## src/rtl/pid_integrator_mc_if.sv

```systemverilog
// pid_integrator_mc_if
//   Handshake/data bundle for the multi-channel PID integral accumulator.
//   master : error-sampling side (drives start, errors, clr, sat_limit)
//   slave  : pid_integrator_mc (drives int_out, sat_flag, busy, done)
//   Signals:
//     start      request a run
//     cur_error  NUM_CH x ERR_WIDTH current errors, ch n at [n*ERR_WIDTH +: ERR_WIDTH]
//     old_error  NUM_CH x ERR_WIDTH previous errors, same packing
//     clr        per-channel accumulator clear (idle only)
//     sat_limit  positive clamp magnitude (unsigned)
//     int_out    NUM_CH x ACC_WIDTH accumulators, ch n at [n*ACC_WIDTH +: ACC_WIDTH]
//     sat_flag   per-channel clamp-occurred flag for the last run
//     busy       run in progress
//     done       one-cycle completion pulse
interface pid_integrator_mc_if #(
  parameter int ERR_WIDTH = 13,
  parameter int ACC_WIDTH = 26,
  parameter int NUM_CH    = 2
);
  logic                          start;
  logic [NUM_CH*ERR_WIDTH-1:0]   cur_error;
  logic [NUM_CH*ERR_WIDTH-1:0]   old_error;
  logic [NUM_CH-1:0]             clr;
  logic [ACC_WIDTH-2:0]          sat_limit;
  logic [NUM_CH*ACC_WIDTH-1:0]   int_out;
  logic [NUM_CH-1:0]             sat_flag;
  logic                          busy;
  logic                          done;

  modport master (
    output start, cur_error, old_error, clr, sat_limit,
    input  int_out, sat_flag, busy, done
  );

  modport slave (
    input  start, cur_error, old_error, clr, sat_limit,
    output int_out, sat_flag, busy, done
  );
endinterface

```

## src/rtl/pid_integrator_mc.sv

```systemverilog
// pid_integrator_mc
//   Time-multiplexed integral accumulator shared by NUM_CH channels. Each run
//   adds every channel's current error and subtracts its previous error using
//   one adder, channel by channel (ADD then SUB per channel).
//   Optional feature macro: INT_SAT_EN
//     defined   : every ADD/SUB result is clamped to [-L, +L], sat_flag records clamps
//     undefined : results wrap at ACC_WIDTH bits, sat_flag is 0, sat_limit unused
//   Ports:
//     clk  system clock, rising edge
//     rst  synchronous active-high reset (discards any run in progress)
//     bus  pid_integrator_mc_if.slave (start/errors/clr/sat_limit in,
//          int_out/sat_flag/busy/done out)
module pid_integrator_mc #(
  parameter int ERR_WIDTH = 13,
  parameter int ACC_WIDTH = 26,
  parameter int NUM_CH    = 2
) (
  input  logic                 clk,
  input  logic                 rst,
  pid_integrator_mc_if.slave   bus
);

  localparam int              CH_W    = (NUM_CH > 1) ? $clog2(NUM_CH) : 1;
  localparam logic [CH_W-1:0] LAST_CH = CH_W'(NUM_CH - 1);

  typedef enum logic [1:0] {
    IDLE = 2'd0,
    ADD  = 2'd1,
    SUB  = 2'd2,
    DONE = 2'd3
  } state_t;

  state_t                       r_state;
  state_t                       w_state_nxt;
  logic [CH_W-1:0]              r_ch;
  logic signed [ERR_WIDTH-1:0]  r_cur [NUM_CH];
  logic signed [ERR_WIDTH-1:0]  r_old [NUM_CH];
  logic signed [ACC_WIDTH-1:0]  r_acc [NUM_CH];

  logic signed [ACC_WIDTH-1:0]  w_acc_sel;
  logic signed [ERR_WIDTH-1:0]  w_err_sel;
  logic signed [ACC_WIDTH-1:0]  w_res;
  logic [NUM_CH*ACC_WIDTH-1:0]  w_int_out;

`ifdef INT_SAT_EN
  logic [ACC_WIDTH-2:0]         r_lim;
  logic [NUM_CH-1:0]            r_sat;
  logic signed [ACC_WIDTH:0]    w_acc_ext;
  logic signed [ACC_WIDTH:0]    w_err_ext;
  logic signed [ACC_WIDTH:0]    w_sum;
  logic signed [ACC_WIDTH:0]    w_lim_pos;
  logic signed [ACC_WIDTH:0]    w_lim_neg;
  logic                         w_clamped;
`else
  logic signed [ACC_WIDTH-1:0]  w_err_ext;
`endif

  // ---------------------------------------------------------------------------
  // FSM
  // ---------------------------------------------------------------------------
  always_ff @(posedge clk) begin
    if (rst) begin
      r_state <= IDLE;
    end else begin
      r_state <= w_state_nxt;
    end
  end

  always_comb begin
    w_state_nxt = r_state;
    unique case (r_state)
      IDLE:    if (bus.start) w_state_nxt = ADD;
      ADD:     w_state_nxt = SUB;
      SUB:     w_state_nxt = (r_ch == LAST_CH) ? DONE : ADD;
      DONE:    w_state_nxt = IDLE;
      default: w_state_nxt = IDLE;
    endcase
  end

  // ---------------------------------------------------------------------------
  // Shared adder: ADD uses the latched current error, SUB the previous one
  // ---------------------------------------------------------------------------
  always_comb begin
    w_acc_sel = r_acc[r_ch];
    w_err_sel = (r_state == SUB) ? r_old[r_ch] : r_cur[r_ch];
  end

`ifdef INT_SAT_EN
  // sat_limit is ACC_WIDTH-1 bits wide, so it can never exceed 2^(ACC_WIDTH-1)-1;
  // zero-extending it is the full internal saturation of L.
  always_comb begin
    w_acc_ext = {w_acc_sel[ACC_WIDTH-1], w_acc_sel};
    w_err_ext = {{(ACC_WIDTH+1-ERR_WIDTH){w_err_sel[ERR_WIDTH-1]}}, w_err_sel};
    w_sum     = (r_state == SUB) ? (w_acc_ext - w_err_ext) : (w_acc_ext + w_err_ext);
    w_lim_pos = {2'b00, r_lim};
    w_lim_neg = -w_lim_pos;
    w_clamped = 1'b0;
    w_res     = w_sum[ACC_WIDTH-1:0];
    if (w_sum > w_lim_pos) begin
      w_res     = w_lim_pos[ACC_WIDTH-1:0];
      w_clamped = 1'b1;
    end else if (w_sum < w_lim_neg) begin
      w_res     = w_lim_neg[ACC_WIDTH-1:0];
      w_clamped = 1'b1;
    end
  end
`else
  // Wrapping an ACC_WIDTH+1-bit sum back to ACC_WIDTH bits equals doing the
  // arithmetic directly at ACC_WIDTH bits, so the extra bit is not built.
  always_comb begin
    w_err_ext = {{(ACC_WIDTH-ERR_WIDTH){w_err_sel[ERR_WIDTH-1]}}, w_err_sel};
    w_res     = (r_state == SUB) ? (w_acc_sel - w_err_ext) : (w_acc_sel + w_err_ext);
  end
`endif

  // ---------------------------------------------------------------------------
  // Datapath registers
  // ---------------------------------------------------------------------------
  always_ff @(posedge clk) begin
    if (rst) begin
      for (int unsigned i = 0; i < NUM_CH; i++) begin
        r_acc[i] <= '0;
        r_cur[i] <= '0;
        r_old[i] <= '0;
      end
      r_ch  <= '0;
`ifdef INT_SAT_EN
      r_sat <= '0;
      r_lim <= '0;
`endif
    end else begin
      unique case (r_state)
        IDLE: begin
          // clr lands before the first ADD reads the accumulator, so a clr
          // coincident with start makes the run begin from zero.
          for (int unsigned i = 0; i < NUM_CH; i++) begin
            if (bus.clr[i]) r_acc[i] <= '0;
          end
          if (bus.start) begin
            for (int unsigned i = 0; i < NUM_CH; i++) begin
              r_cur[i] <= bus.cur_error[i*ERR_WIDTH +: ERR_WIDTH];
              r_old[i] <= bus.old_error[i*ERR_WIDTH +: ERR_WIDTH];
            end
            r_ch  <= '0;
`ifdef INT_SAT_EN
            r_lim <= bus.sat_limit;
            r_sat <= '0;
`endif
          end
        end
        ADD, SUB: begin
          for (int unsigned i = 0; i < NUM_CH; i++) begin
            if (r_ch == CH_W'(i)) begin
              r_acc[i] <= w_res;
`ifdef INT_SAT_EN
              if (w_clamped) r_sat[i] <= 1'b1;
`endif
            end
          end
          if ((r_state == SUB) && (r_ch != LAST_CH)) begin
            r_ch <= r_ch + CH_W'(1);
          end
        end
        default: ;
      endcase
    end
  end

  // ---------------------------------------------------------------------------
  // Outputs
  // ---------------------------------------------------------------------------
  always_comb begin
    w_int_out = '0;
    for (int unsigned i = 0; i < NUM_CH; i++) begin
      w_int_out[i*ACC_WIDTH +: ACC_WIDTH] = r_acc[i];
    end
  end

  assign bus.int_out = w_int_out;
  assign bus.busy    = (r_state != IDLE);
  assign bus.done    = (r_state == DONE);
`ifdef INT_SAT_EN
  assign bus.sat_flag = r_sat;
`else
  assign bus.sat_flag = '0;
`endif

endmodule

```

## src/flat_wrapper.sv

```systemverilog
// flat-port wrapper written by rule: the top's interface ports become plain ports
module pid_integrator_mc_flat 
#(
  parameter int ERR_WIDTH = 13,
  parameter int ACC_WIDTH = 26,
  parameter int NUM_CH    = 2
)
  (clk, rst, bus_start, bus_cur_error, bus_old_error, bus_clr, bus_sat_limit, bus_int_out, bus_sat_flag, bus_busy, bus_done);
  pid_integrator_mc_if #(.ERR_WIDTH(ERR_WIDTH), .ACC_WIDTH(ACC_WIDTH), .NUM_CH(NUM_CH)) bus_i ();
  input  logic clk;
  input  logic rst;
  input wire logic [$bits(bus_i.start)-1:0] bus_start;
  input wire logic [$bits(bus_i.cur_error)-1:0] bus_cur_error;
  input wire logic [$bits(bus_i.old_error)-1:0] bus_old_error;
  input wire logic [$bits(bus_i.clr)-1:0] bus_clr;
  input wire logic [$bits(bus_i.sat_limit)-1:0] bus_sat_limit;
  output wire logic [$bits(bus_i.int_out)-1:0] bus_int_out;
  output wire logic [$bits(bus_i.sat_flag)-1:0] bus_sat_flag;
  output wire logic [$bits(bus_i.busy)-1:0] bus_busy;
  output wire logic [$bits(bus_i.done)-1:0] bus_done;
  assign bus_i.start = bus_start;
  assign bus_i.cur_error = bus_cur_error;
  assign bus_i.old_error = bus_old_error;
  assign bus_i.clr = bus_clr;
  assign bus_i.sat_limit = bus_sat_limit;
  assign bus_int_out = bus_i.int_out;
  assign bus_sat_flag = bus_i.sat_flag;
  assign bus_busy = bus_i.busy;
  assign bus_done = bus_i.done;
  pid_integrator_mc #(.ERR_WIDTH(ERR_WIDTH), .ACC_WIDTH(ACC_WIDTH), .NUM_CH(NUM_CH)) u_core (.clk(clk), .rst(rst), .bus(bus_i));
endmodule
```

## config.mk

```make
export PLATFORM = asap7
export DESIGN_NAME = pid_integrator_mc_flat
export DESIGN_NICKNAME = d
export VERILOG_FILES = /design/src/rtl/pid_integrator_mc_if.sv /design/src/rtl/pid_integrator_mc.sv /design/src/flat_wrapper.sv
export SDC_FILE = /design/constraint.sdc
export NUM_CORES = 1
export LEC_CHECK = 0
export ABC_AREA = 1
export BUFFER_PORTS_ARGS = -buffer_cell BUFx2_ASAP7_75t_R
export CAP_MARGIN = 30
export CORE_MARGIN = 1
export CORE_UTILIZATION = 25
export CORNER = BC
export DETAILED_ROUTE_END_ITERATION = 16
export SLEW_MARGIN = 20
export SYNTH_ARGS = -nofsm -noshare
export SYNTH_HDL_FRONTEND = slang
export SYNTH_SLANG_ARGS = --single-unit
export TNS_END_PERCENT = 10
```

## constraint.sdc

```tcl
# times in ps, capacitances in fF
create_clock -name clk -period 355 [get_ports clk]
set_clock_uncertainty 10 [all_clocks]
set_input_delay 53.25 -clock clk [delete_from_list [all_inputs] [get_ports clk]]
set_output_delay 53.25 -clock clk [all_outputs]
set_load 0.5 [all_outputs]
```

======== Yosys cells after proc, flatten, opt, wreduce, memory -nomap -nowiden ========
Memory sizes are Yosys's and may differ from the RTL's. A register that Yosys moved wholly into a read port is not among the register bits.
Index checks and enable logic that the tools add are counted.
operators by class
  $add $sub $neg .......................... 3
  equality and inequality tests ........... 5
  mux-type cells .......................... 44
  bitwise logic cells ..................... 9
  reduce and logical (&&, ||, !) cells .... 6
operators with widths
  cell                                                    count
  two-way mux 26 bit                                      5
  two-way mux 13 bit                                      5
  two-way mux 1 bit                                       30
  adder 26 x 13 -> 26 bit                                 1
  subtractor 26 x 13 -> 26 bit                            1
  bitwise OR 1 bit                                        8
  one-hot mux 2 bit (4 select lines)                      1
  == test 2 bit (second input constant)                   2
  two-way mux 2 bit                                       2
  nonzero test 2 bit                                      2
  AND reduction 3 bit                                     1
  == test 2 x 1 -> 1 bit (second input constant)          1
  logical NOT 2 bit                                       1
  inequality test 2 x 1 -> 1 bit (second input constant)  1
  inequality test 2 bit (second input constant)           1
  one-hot mux 1 bit (2 select lines)                      1
  OR reduction 2 bit                                      1
  adder 1 bit (second input constant)                     1
  logical AND 1 bit                                       1
  inverter 1 bit                                          1
storage, ports and cells
  register bits after elaboration ......... 3
  memory bits (writable) .................. 104
  bits of input ports ..................... 82
  logic and storage cells ................. 72
  memories kept ........................... 3
memories
  name          depth  width  rd ports  clocked after Yosys merged registers in  write ports  RTL line                 text
  u_core.r_acc  2      26     3         1                                        2            pid_integrator_mc.sv:38  logic signed [ACC_WIDTH-1:0] r_acc [NUM_CH];
  u_core.r_cur  2      13     1         1                                        2            pid_integrator_mc.sv:36  logic signed [ERR_WIDTH-1:0] r_cur [NUM_CH];
  u_core.r_old  2      13     1         1                                        2            pid_integrator_mc.sv:37  logic signed [ERR_WIDTH-1:0] r_old [NUM_CH];

======== Depth between registers and ports, before layout ========
Gate-level depths: netlist (run 1).
  word-level depth ........................ 6
  depth in mapped cells ................... 23
  depth with buffers taken out ............ 20

======== Worst setup path after synthesis (run 1) ========
Ideal clock, no wire load.
  path kind ............................... register to register
  start ................................... register u_core.r_state[1]
  end ..................................... memory u_core.r_acc[0][24]
  arrival ................................. 362.5 ps
  setup slack ............................. -32.2 ps
  stages on the path, launching flop included .. 21
  buffers on the path ..................... 2
  clock period less this slack ............ 387.2 ps
  path through ............................ DFFHQNx1 > INVx2 > NAND2x2 > BUFx12f > OAI21x1 > NAND2x1 > NOR2x1 > NAND2x1 > NOR2x2 > NAND3x1 > AOI21x1 > BUFx6f > XOR2x2 > NOR2x1 > AO21x1 > NAND2x1 > AND2x4 > INVx2 > NOR3x1 > OAI21x1 > AOI21x1
RTL lines
  what                    RTL line                 text
  start, declared         pid_integrator_mc.sv:33  state_t r_state;
  start signal, assigned  pid_integrator_mc.sv:65  r_state <= w_state_nxt;
  end, declared           pid_integrator_mc.sv:38

==> flow_summary.json, run 1 <==
{
  "synth_cell_types": 38,
  "final_nets": 1394,
  "clkLatencyLatePin_ps": 49,
  "endpoint_kind": "flop",
  "fin_crit_ps": 397,
  "cts_buffers": 9,
  "power.density_nw_per_um2": 17100,
  "grt_usage": 0.0600,
  "fillCellCount": 2211,
  "synthesis.instances": 1054,
  "cts_hold_buf": 0,
  "syn_area_um2": 120,
  "dp_cells": 1427,
  "synth_area_leader_cell": "DFFHQNx1",
  "max-cap-violations": 0,
  "ios": 138,
  "wl_per_cell_um": 1.91,
  "rsz0062_at_grt": "yes",
  "peakVddDrop_mv": 6.83,
  "slew_violations": 0,
  "grt_max_degree": 53,
  "cp_data_required_time_ps": 378,
  "first_global_vias": 8426,
  "cts_buffer_depth": 2,
  "routed_wl_um": 2820,
  "slew_headroom": 0.554,
  "hp-class": "primary input to flop",
  "m2_length_um": 1190,
  "cts_tree": "done",
  "grt_pass1_wl_um": 4400,
  "yosys_warnings": 1,
  "violations": "setup timing",
  "drt_pre_antenna_iters": 4,
  "hpwl_um": 2290,
  "power.total_mw": 2.58,
  "viasPerCell": 6.19,
  "ys_ff_latch": 108,
  "finalHoldViolCount": 0,
  "first_iter_violations": 90,
  "die_width_um": 23.9,
  "dr_wl_m4_um": 195,
  "seq_area_frac_synth": 0.262,
  "synthTopCellsByArea": "DFFHQNx1 26%, AOI21x1 10%, NOR2x1 10%, NAND2x1 8.1%, INVx1 7.1%",
  "ctsRootBufferMaster": "BUFx8",
  "final_cell_mix": "185 x INVx1, 163 x BUFx3, 124 x NOR2x1",
  "tightest_slew_ps": 143,
  "start_util": 0.255,
  "dr_wl_m3_um": 1380,
  "dieArea_um2": 573,
  "power.leakage_nw": 102,
  "gp_congestion": 0.560,
  "portBuffers": 110,
  "clkSlewWorstSetupHoldPaths_ps": 21,
  "htree_levels": 3,
  "layout_commonest_cell": "INVx1",
  "die_y_um": 23.9,
  "setup_viol": 40,
  "ys.flop_type": "DFFHQNx1",
  "synth_top_cell_area_share": 0.262,
  "fin_cells": 1476,
  "timing.final.crit_share": 1.12,
  "synthArstFlopShare": 0,
  "setup_slack_ps": -41.8,
  "run_status": "finished with violations",
  "drive_gt1_frac": 0.366,
  "areaGrowthSynthToFinish_pct": 25.3,
  "drc": 0,
  "vias": 9136,
  "num_rows": 80,
  "hold_path.startpoint": "bus_old_error[23]",
  "crit_type": "flop to flop",
  "core-area_um2": 472,
  "avgSynthCellArea_um2": 0.114,
  "overflow": 0,
  "diodes": 0,
  "worstPathMaxFanout": 6,
  "max_freq_ghz": 2.52,
  "cp_data_arrival_time_ps": 420,
  "ant_nets": 0,
  "clock-sinks": 108,
  "critPathLaunchType": "flop"
}
==> sequential cells by signal, summed over array words and instances, names as in the netlist, named ones only <==
signal          flops
u_core.r_acc       52
u_core.r_ch         1
u_core.r_cur       26
u_core.r_old       26
u_core.r_state      2
==> synth_stat cells, types with 12 or more instances <==
master,instances
INVx1,196
NOR2x1,138
NAND2x1,112
AOI21x1,108
DFFHQNx1,108
OAI21x1,73
AO21x1,57
AO22x1,52
OA21x2,32
BUFx2,27
AND2x2,25
XOR2x2,19
NAND2x2,13
NOR2x2,12
==> through the flow <==
step                 util  setup TNS, ps  worst slack, ps  hold WS (ps)  cell area [µm²]
floorplan               -           -798            -29.9          34.1              120
global placement    0.300          -1069            -36.6          35.4              142
detailed placement  0.300          -1145            -39.2          35.5              142
CTS                 0.315          -1190            -40.9          1.23              149
global route        0.319          -1752            -54.2          2.45              151
finish              0.319          -1242            -41.8          3.57              151
==> per-layer routing <==
metal / part of all wire / track usage
M6: 0 / 0
M5: 0.019 / 0.0114
M4: 0.069 / 0.0209
M7: 0 / 0
M2: 0.42 / 0.139
M3: 0.49 / 0.121
==> critical path, cell delays in order (launching register included) <==
cell      delay, ps
DFFHQNx2         57
BUFx6f           22
BUFx16f          18
NOR2x2            9
OAI21x1          11
NAND2x2          13
NOR2x2           11
NAND2x2          15
NOR2x2           10
NAND3x1          14
AOI21x1          15
BUFx6f           19
BUFx3            16
XOR2x2           31
NOR2x2           15
AO21x2           23
AOI21x1          11
OAI21x1          15
AOI21x1          12
OAI21x1          15
AOI21x1          10
==> path summary, 6_finish.rpt <==
check                                            to  slack [ps]  cells after the start
worst max-delay path            u_core.r_acc[0][19]         -42                     20
worst min-delay path            u_core.r_old[1][10]           4                      2
worst max register to register  u_core.r_acc[0][19]         -42                     20
worst min register to register  u_core.r_cur[0][12]          36                      2
==> repair_timing <==
item | in CTS | in global routing
pin swaps | 43 | 50
setup buffers | 12 | 17
cloned | 4 | 0
endpoints found under the setup margin | 38 | 40
gates resized for setup | 30 | 17
==> cell families (layout without fill, tap and decap cells) <==
family | after synthesis | in the layout | synth area share
XOR/XNOR | 24 | 24 | 0.0321
AND/OR/NAND/NOR | 330 | 330 | 0.266
adder cells (fa/ha/maj) | 6 | 6 | 0.00714
AO/OA/AOI/OAI | 332 | 332 | 0.313
buffers and inverters | 253 | 514 | 0.120
flip-flops | 108 | 108 | 0.262
other | 1 | 2 | 0.000363
==> where the power goes <==
| part | total (mW) | leakage [nW] | switching (mW) | internal, mW |
|---|---|---|---|---|
| clock network | 0.395 | 2.78 | 0.190 | 0.206 |
| logic | 1.59 | 81.8 | 0.856 | 0.730 |
| registers | 0.602 | 17.6 | 0.0360 | 0.566 |
| total | 2.58 | 102 | 1.08 | 1.50 |
==> cell type report <==
class,instances,area (µm²),area share
multi-input cells,692,76.2,0.505
flip-flops and latches,108,31.5,0.209
repair buffers,292,26.0,0.172
inverters,206,9.35,0.0620
well taps,160,4.67,0.0309
clock buffers,12,2.52,0.0167
clock inverters,4,0.525,0.00348
tie cells,2,0.0875,0.000580
Power figures use the tool's default switching activity.
==> inputs of run 2 (changes only) <==
- CTS_BUF_LIST: not set -> BUFx16f_ASAP7_75t_R
==> run 2 against run 1 <==
Net effect:
- the flow still finishes with violations (setup timing)
- core utilization is 0.11 points lower
- clock power is 28% higher
- global-route usage hardly changed
- sequential power hardly changed
- critical path type unchanged
==> flow_summary.json, run 2 (synthesis results as in run 1) <==
{
  "ios": 138,
  "worstPathMaxFanout": 7,
  "final_nets": 1384,
  "layout_commonest_cell": "INVx1",
  "start_util": 0.255,
  "max_freq_ghz": 2.51,
  "final_cell_mix": "191 x INVx1, 149 x BUFx3, 130 x NOR2x1",
  "final.setup.tns_ps": -1204,
  "cts_tree": "done",
  "drt_pre_antenna_iters": 4,
  "htree_levels": 3,
  "fillCellCount": 2208,
  "grt_max_degree": 53,
  "drive_gt1_frac": 0.351,
  "reg_top3": "u_core.r_acc x52, u_core.r_cur x26, u_core.r_old x26",
  "areaGrowthSynthToFinish_pct": 24.8,
  "power.leakage_nw": 102,
  "diodes": 0,
  "hp-class": "primary input to flop",
  "clkLatencyLatePin_ps": 48,
  "ctsRootBufferMaster": "BUFx16f",
  "ant_nets": 0,
  "top_register": "u_core.r_acc",
  "violations": "setup timing",
  "slew_violations": 0,
  "grt_usage": 0.0596,
  "timing.final.crit_share": 1.12,
  "vias": 9058,
  "portBuffers": 110,
  "run_status": "finished with violations",
  "clock-sinks": 108,
  "power.density_nw_per_um2": 17600,
  "cp_data_required_time_ps": 371,
  "core-area_um2": 472,
  "cts_hold_buf": 0,
  "critPathLaunchType": "flop",
  "fin_crit_ps": 398,
  "largest_reg_flops": 52,
  "gp_congestion": 0.560,
  "die_y_um": 23.9,
  "tightest_slew_ps": 142,
  "power.total_mw": 2.65,
  "cp_data_arrival_time_ps": 413,
  "slew_headroom": 0.557,
  "routed_wl_um": 2810,
  "clkSlewWorstSetupHoldPaths_ps": 15,
  "cts_buffers": 9,
  "first_iter_violations": 72,
  "multiInputGateArea_um2": 75.6,
  "place_ws_ps": -39.2,
  "drc": 0,
  "dp_cells": 1427,
  "viasPerCell": 6.18,
  "rsz0062_at_grt": "yes",
  "dieArea_um2": 573,
  "first_global_vias": 8406,
  "peakVddDrop_mv": 8.57,
  "cts_buffer_depth": 2,
  "max-cap-violations": 0,
  "hpwl_um": 2290,
  "grt_pass1_wl_um": 4380,
  "overflow": 0,
  "crit_type": "flop to flop",
  "regArea_um2": 31.5,
  "finalHoldViolCount": 0,
  "num_rows": 80,
  "endpoint_kind": "flop",
  "setup_slack_ps": -42.8,
  "fin_cells": 1466,
  "setup_viol": 38,
  "wl_per_cell_um": 1.92,
  "die_width_um": 23.9
}
-- run 2: final timing paths --
check / from / endpoint / slack [ps] / cells after the start
setup reg to reg: flop / u_core.r_acc[0][15] / -43 / 21
hold / removal: bus_old_error[23] / u_core.r_old[1][10] / 6 / 2
hold reg to reg: u_core.r_cur[0][12] / u_core.r_cur[0][12] / 36 / 2
setup / recovery: flop / u_core.r_acc[0][15] / -43 / 21
-- run 2: cell type report --
| cell class | instances | share of cell area |
|---|---|---|
| Clock inverter | 5 | 0.00378 |
| Sequential cell | 108 | 0.210 |
| Inverter | 206 | 0.0618 |
| Tie cell | 2 | 0.000582 |
| Timing Repair Buffer | 282 | 0.167 |
| Clock buffer | 11 | 0.0235 |
| Tap cell | 160 | 0.0310 |
| Multi-Input combinational cell | 692 | 0.503 |
-- run 2: layer usage --
layer | wire length, µm | global-route usage
M5 | 50 | 0.0107
M3 | 1370 | 0.117
M4 | 200 | 0.0221
M7 | 0 | 0
M2 | 1190 | 0.140
M6 | 0 | 0
-- run 2: stage by stage --
step	hold slack, ps	area (µm²)	util
after global routing	6.47	150	0.318
after floorplan	34.1	120	-
final	6.47	150	0.318
after CTS	3.45	148	0.312
after global placement	35.4	142	0.300
after detailed placement	35.5	142	0.300
-- run 2: timing repair --
item / 4_1_cts / 5_1_grt
resized for setup: 12 / 28
setup buffers: 9 / 11
pin swaps: 13 / 46
endpoints found under the setup margin: 38 / 39
cloned: 1 / 3
-- run 2: where the power goes --
group | leakage, nW | total [mW] | internal, mW | switching [mW]
Sequential | 17.6 | 0.603 | 0.569 | 0.0347
Combinational | 80.3 | 1.54 | 0.704 | 0.840
Clock | 4.06 | 0.505 | 0.294 | 0.211
Total | 102 | 2.65 | 1.57 | 1.09
-- run 2: worst max-delay path: stages (launching register included) --
cell,delay (ps)
DFFHQNx2,42
BUFx6f,18
BUFx6f,16
BUFx10,18
BUFx4f,14
NAND2x1,7
AND3x1,21
NOR2x1,10
AND2x2,18
NAND3x1,14
AOI21x1,24
BUFx6f,24
NAND3x2,12
NAND2x2,12
NAND2x2,19
NOR2x2,18
NAND3x2,15
INVx2,9
NOR2x1,11
OAI21x1,7
AO21x2,23
AOI21x1,9
==> inputs of run 3 (changes only) <==
==> constraint.sdc (replaced) <==
# times in ps, capacitances in fF
create_clock -name clk -period 355 [get_ports clk]
set_clock_uncertainty 10 [all_clocks]
set_input_delay 17.75 -clock clk [delete_from_list [all_inputs] [get_ports clk]]
set_output_delay 17.75 -clock clk [all_outputs]
set_load 0.5 [all_outputs]
==> run 3 against run 2 <==
Net effect:
- critical endpoint is now u_core.r_acc[0][21]
- combinational power is 4% higher
- worst setup slack better by 12 ps
- final cell count grew 11%
- largest cell class unchanged
- critical path type unchanged
- wire length rose by 4.4%
- the run still ends with setup timing unresolved
- sequential power hardly changed
==> flow_summary.json, run 3 (synthesis results as in run 1) <==
{
  "run_status": "finished with violations",
  "violations": "setup timing",
  "fillCellCount": 2198,
  "drive_gt1_frac": 0.422,
  "hp-class": "primary input to flop",
  "rr_worst_depth": 22,
  "fin_cells": 1622,
  "largest_reg_flops": 52,
  "regArea_um2": 31.5,
  "cts_tree": "done",
  "dpl-instance-area_um2": 142,
  "cp_data_arrival_time_ps": 401,
  "top_register": "u_core.r_acc",
  "m2_length_um": 1230,
  "gp_congestion": 0.580,
  "crit_type": "flop to flop",
  "die_y_um": 23.9,
  "drc": 0,
  "num_rows": 80,
  "grt_max_degree": 53,
  "final_cell_mix": "269 x BUFx2, 193 x INVx1, 143 x BUFx3",
  "dieArea_um2": 573,
  "seqPwrFrac": 0.224,
  "endpoint_kind": "flop",
  "slew_violations": 0,
  "slew_headroom": 0.565,
  "clkLatencyLatePin_ps": 44,
  "first_global_vias": 9205,
  "p_comb_frac": 0.597,
  "clock-sinks": 108,
  "power.density_nw_per_um2": 16600,
  "vias": 9737,
  "grt_pass1_wl_um": 4710,
  "dr_wl_m3_um": 1460,
  "wl_per_cell_um": 1.81,
  "core-area_um2": 472,
  "hpwl_um": 2360,
  "routed_wl_um": 2940,
  "r2r_setup_slack_ps": -31,
  "worstPathMaxFanout": 8,
  "ant_nets": 0,
  "power.total_mw": 2.69,
  "switchingPower_mw": 1.11,
  "layout_commonest_cell": "BUFx2",
  "dr_wl_m4_um": 192,
  "setup_viol": 40,
  "holdWs_ps": 4.74,
  "max-cap-violations": 0,
  "final_nets": 1540,
  "peakVddDrop_mv": 10.2,
  "timing.final.crit_share": 1.09,
  "overflow": 0,
  "first_iter_violations": 135,
  "finalHoldViolCount": 0,
  "start_util": 0.255,
  "worstSetupEndpoint": "u_core.r_acc[0][21]",
  "final.setup.tns_ps": -847,
  "die_width_um": 23.9,
  "cp_data_required_time_ps": 370,
  "areaGrowthSynthToFinish_pct": 34.2,
  "final_area_um2": 162,
  "internal-power_mw": 1.58,
  "htree_levels": 3,
  "setup_slack_ps": -30.6,
  "portBuffers": 110,
  "ios": 138,
  "p_sw_frac": 0.412,
  "utilization": 0.342,
  "max_freq_ghz": 2.59,
  "p_clk_frac": 0.179,
  "dp_cells": 1424,
  "reg_top3": "u_core.r_acc x52, u_core.r_cur x26, u_core.r_old x26",
  "viasPerCell": 6.00,
  "tightest_slew_ps": 139,
  "diodes": 0,
  "fin_crit_ps": 386,
  "worst_r2r_endpoint": "u_core.r_acc[0][21]",
  "critPathLaunchType": "flop",
  "ctsRootBufferMaster": "BUFx16f",
  "rsz0062_at_grt": "yes",
  "grt_usage": 0.0634,
  "routed.top_layer": "M5",
  "clkSlewWorstSetupHoldPaths_ps": 12,
  "cts_buffer_depth": 2,
  "power.leakage_nw": 108,
  "place_ws_ps": -34.7,
  "multiInputGateArea_um2": 76.0,
  "cts_buffers": 9,
  "drt_pre_antenna_iters": 4
}
-- run 3: changes by cell type in the layout (fill, tap and decap cells not counted), sizes merged --
cell and delta:
INV +1, BUF +155
-- run 3: cell type report --
type,instances,area share
clock buffer,10,0.0199
clock inverter,6,0.00397
inverter,206,0.0575
multi-input combinational,692,0.470
sequential,108,0.195
tap,160,0.0289
tie,2,0.000542
timing repair buffer,438,0.224
-- run 3: timing repair --
action	CTS	global route
resized for setup	43	10
endpoints found under the setup margin	39	40
hold buffers	159	0
cloned	4	0
setup buffers	15	4
hold endpoints to repair	55	0
pin swaps	45	19
-- run 3: critical path, stage by stage, from the launching register on --
cell      delay [ps]
DFFHQNx2          42
BUFx6f            19
BUFx12f           17
BUFx12f           17
NAND2x2            8
AOI21x1           11
NOR2x2            11
NAND2x2            9
NOR2x2            16
BUFx3             17
AOI21x1            7
AOI21x1           18
XOR2x2            32
BUFx6f            14
AOI21x1            7
AOI21x1           10
OAI21x1           13
AOI21x1           16
BUFx3             16
OAI21x1           10
AOI21x1           12
OAI21x1           14
AOI21x1           10
-- run 3: routing by layer --
metal	up-vias	GRT usage
M3	316	0.131
M4	61	0.0175
M1	4128	-
M5	0	0.0104
M6	0	0
M7	-	0
M2	5232	0.148
-- run 3: worst min path at each step --
stage                                 start             endpoint  slack, ps  cells after the start
final                                   rst          u_core.r_ch          5                      4
after CTS                               rst          u_core.r_ch        0.2                      4
after global placement    bus_cur_error[19]   u_core.r_cur[1][6]         22                      2
after global routing                    rst          u_core.r_ch          7                      4
after detailed placement  bus_old_error[23]  u_core.r_old[1][10]         22                      2
after floorplan            bus_cur_error[0]   u_core.r_cur[0][0]         10                      1
-- run 3: power by group through the flow --
stage | Sequential [mW] | Clock [mW] | Combinational [mW]
final | 0.603 | 0.480 | 1.60
after global routing | 0.606 | 0.502 | 1.68
after CTS | 0.604 | 0.487 | 1.60
after detailed placement | 0.618 | 0 | 1.50
after global placement | 0.617 | 0 | 1.49
after floorplan | 0.613 | 0 | 1.09
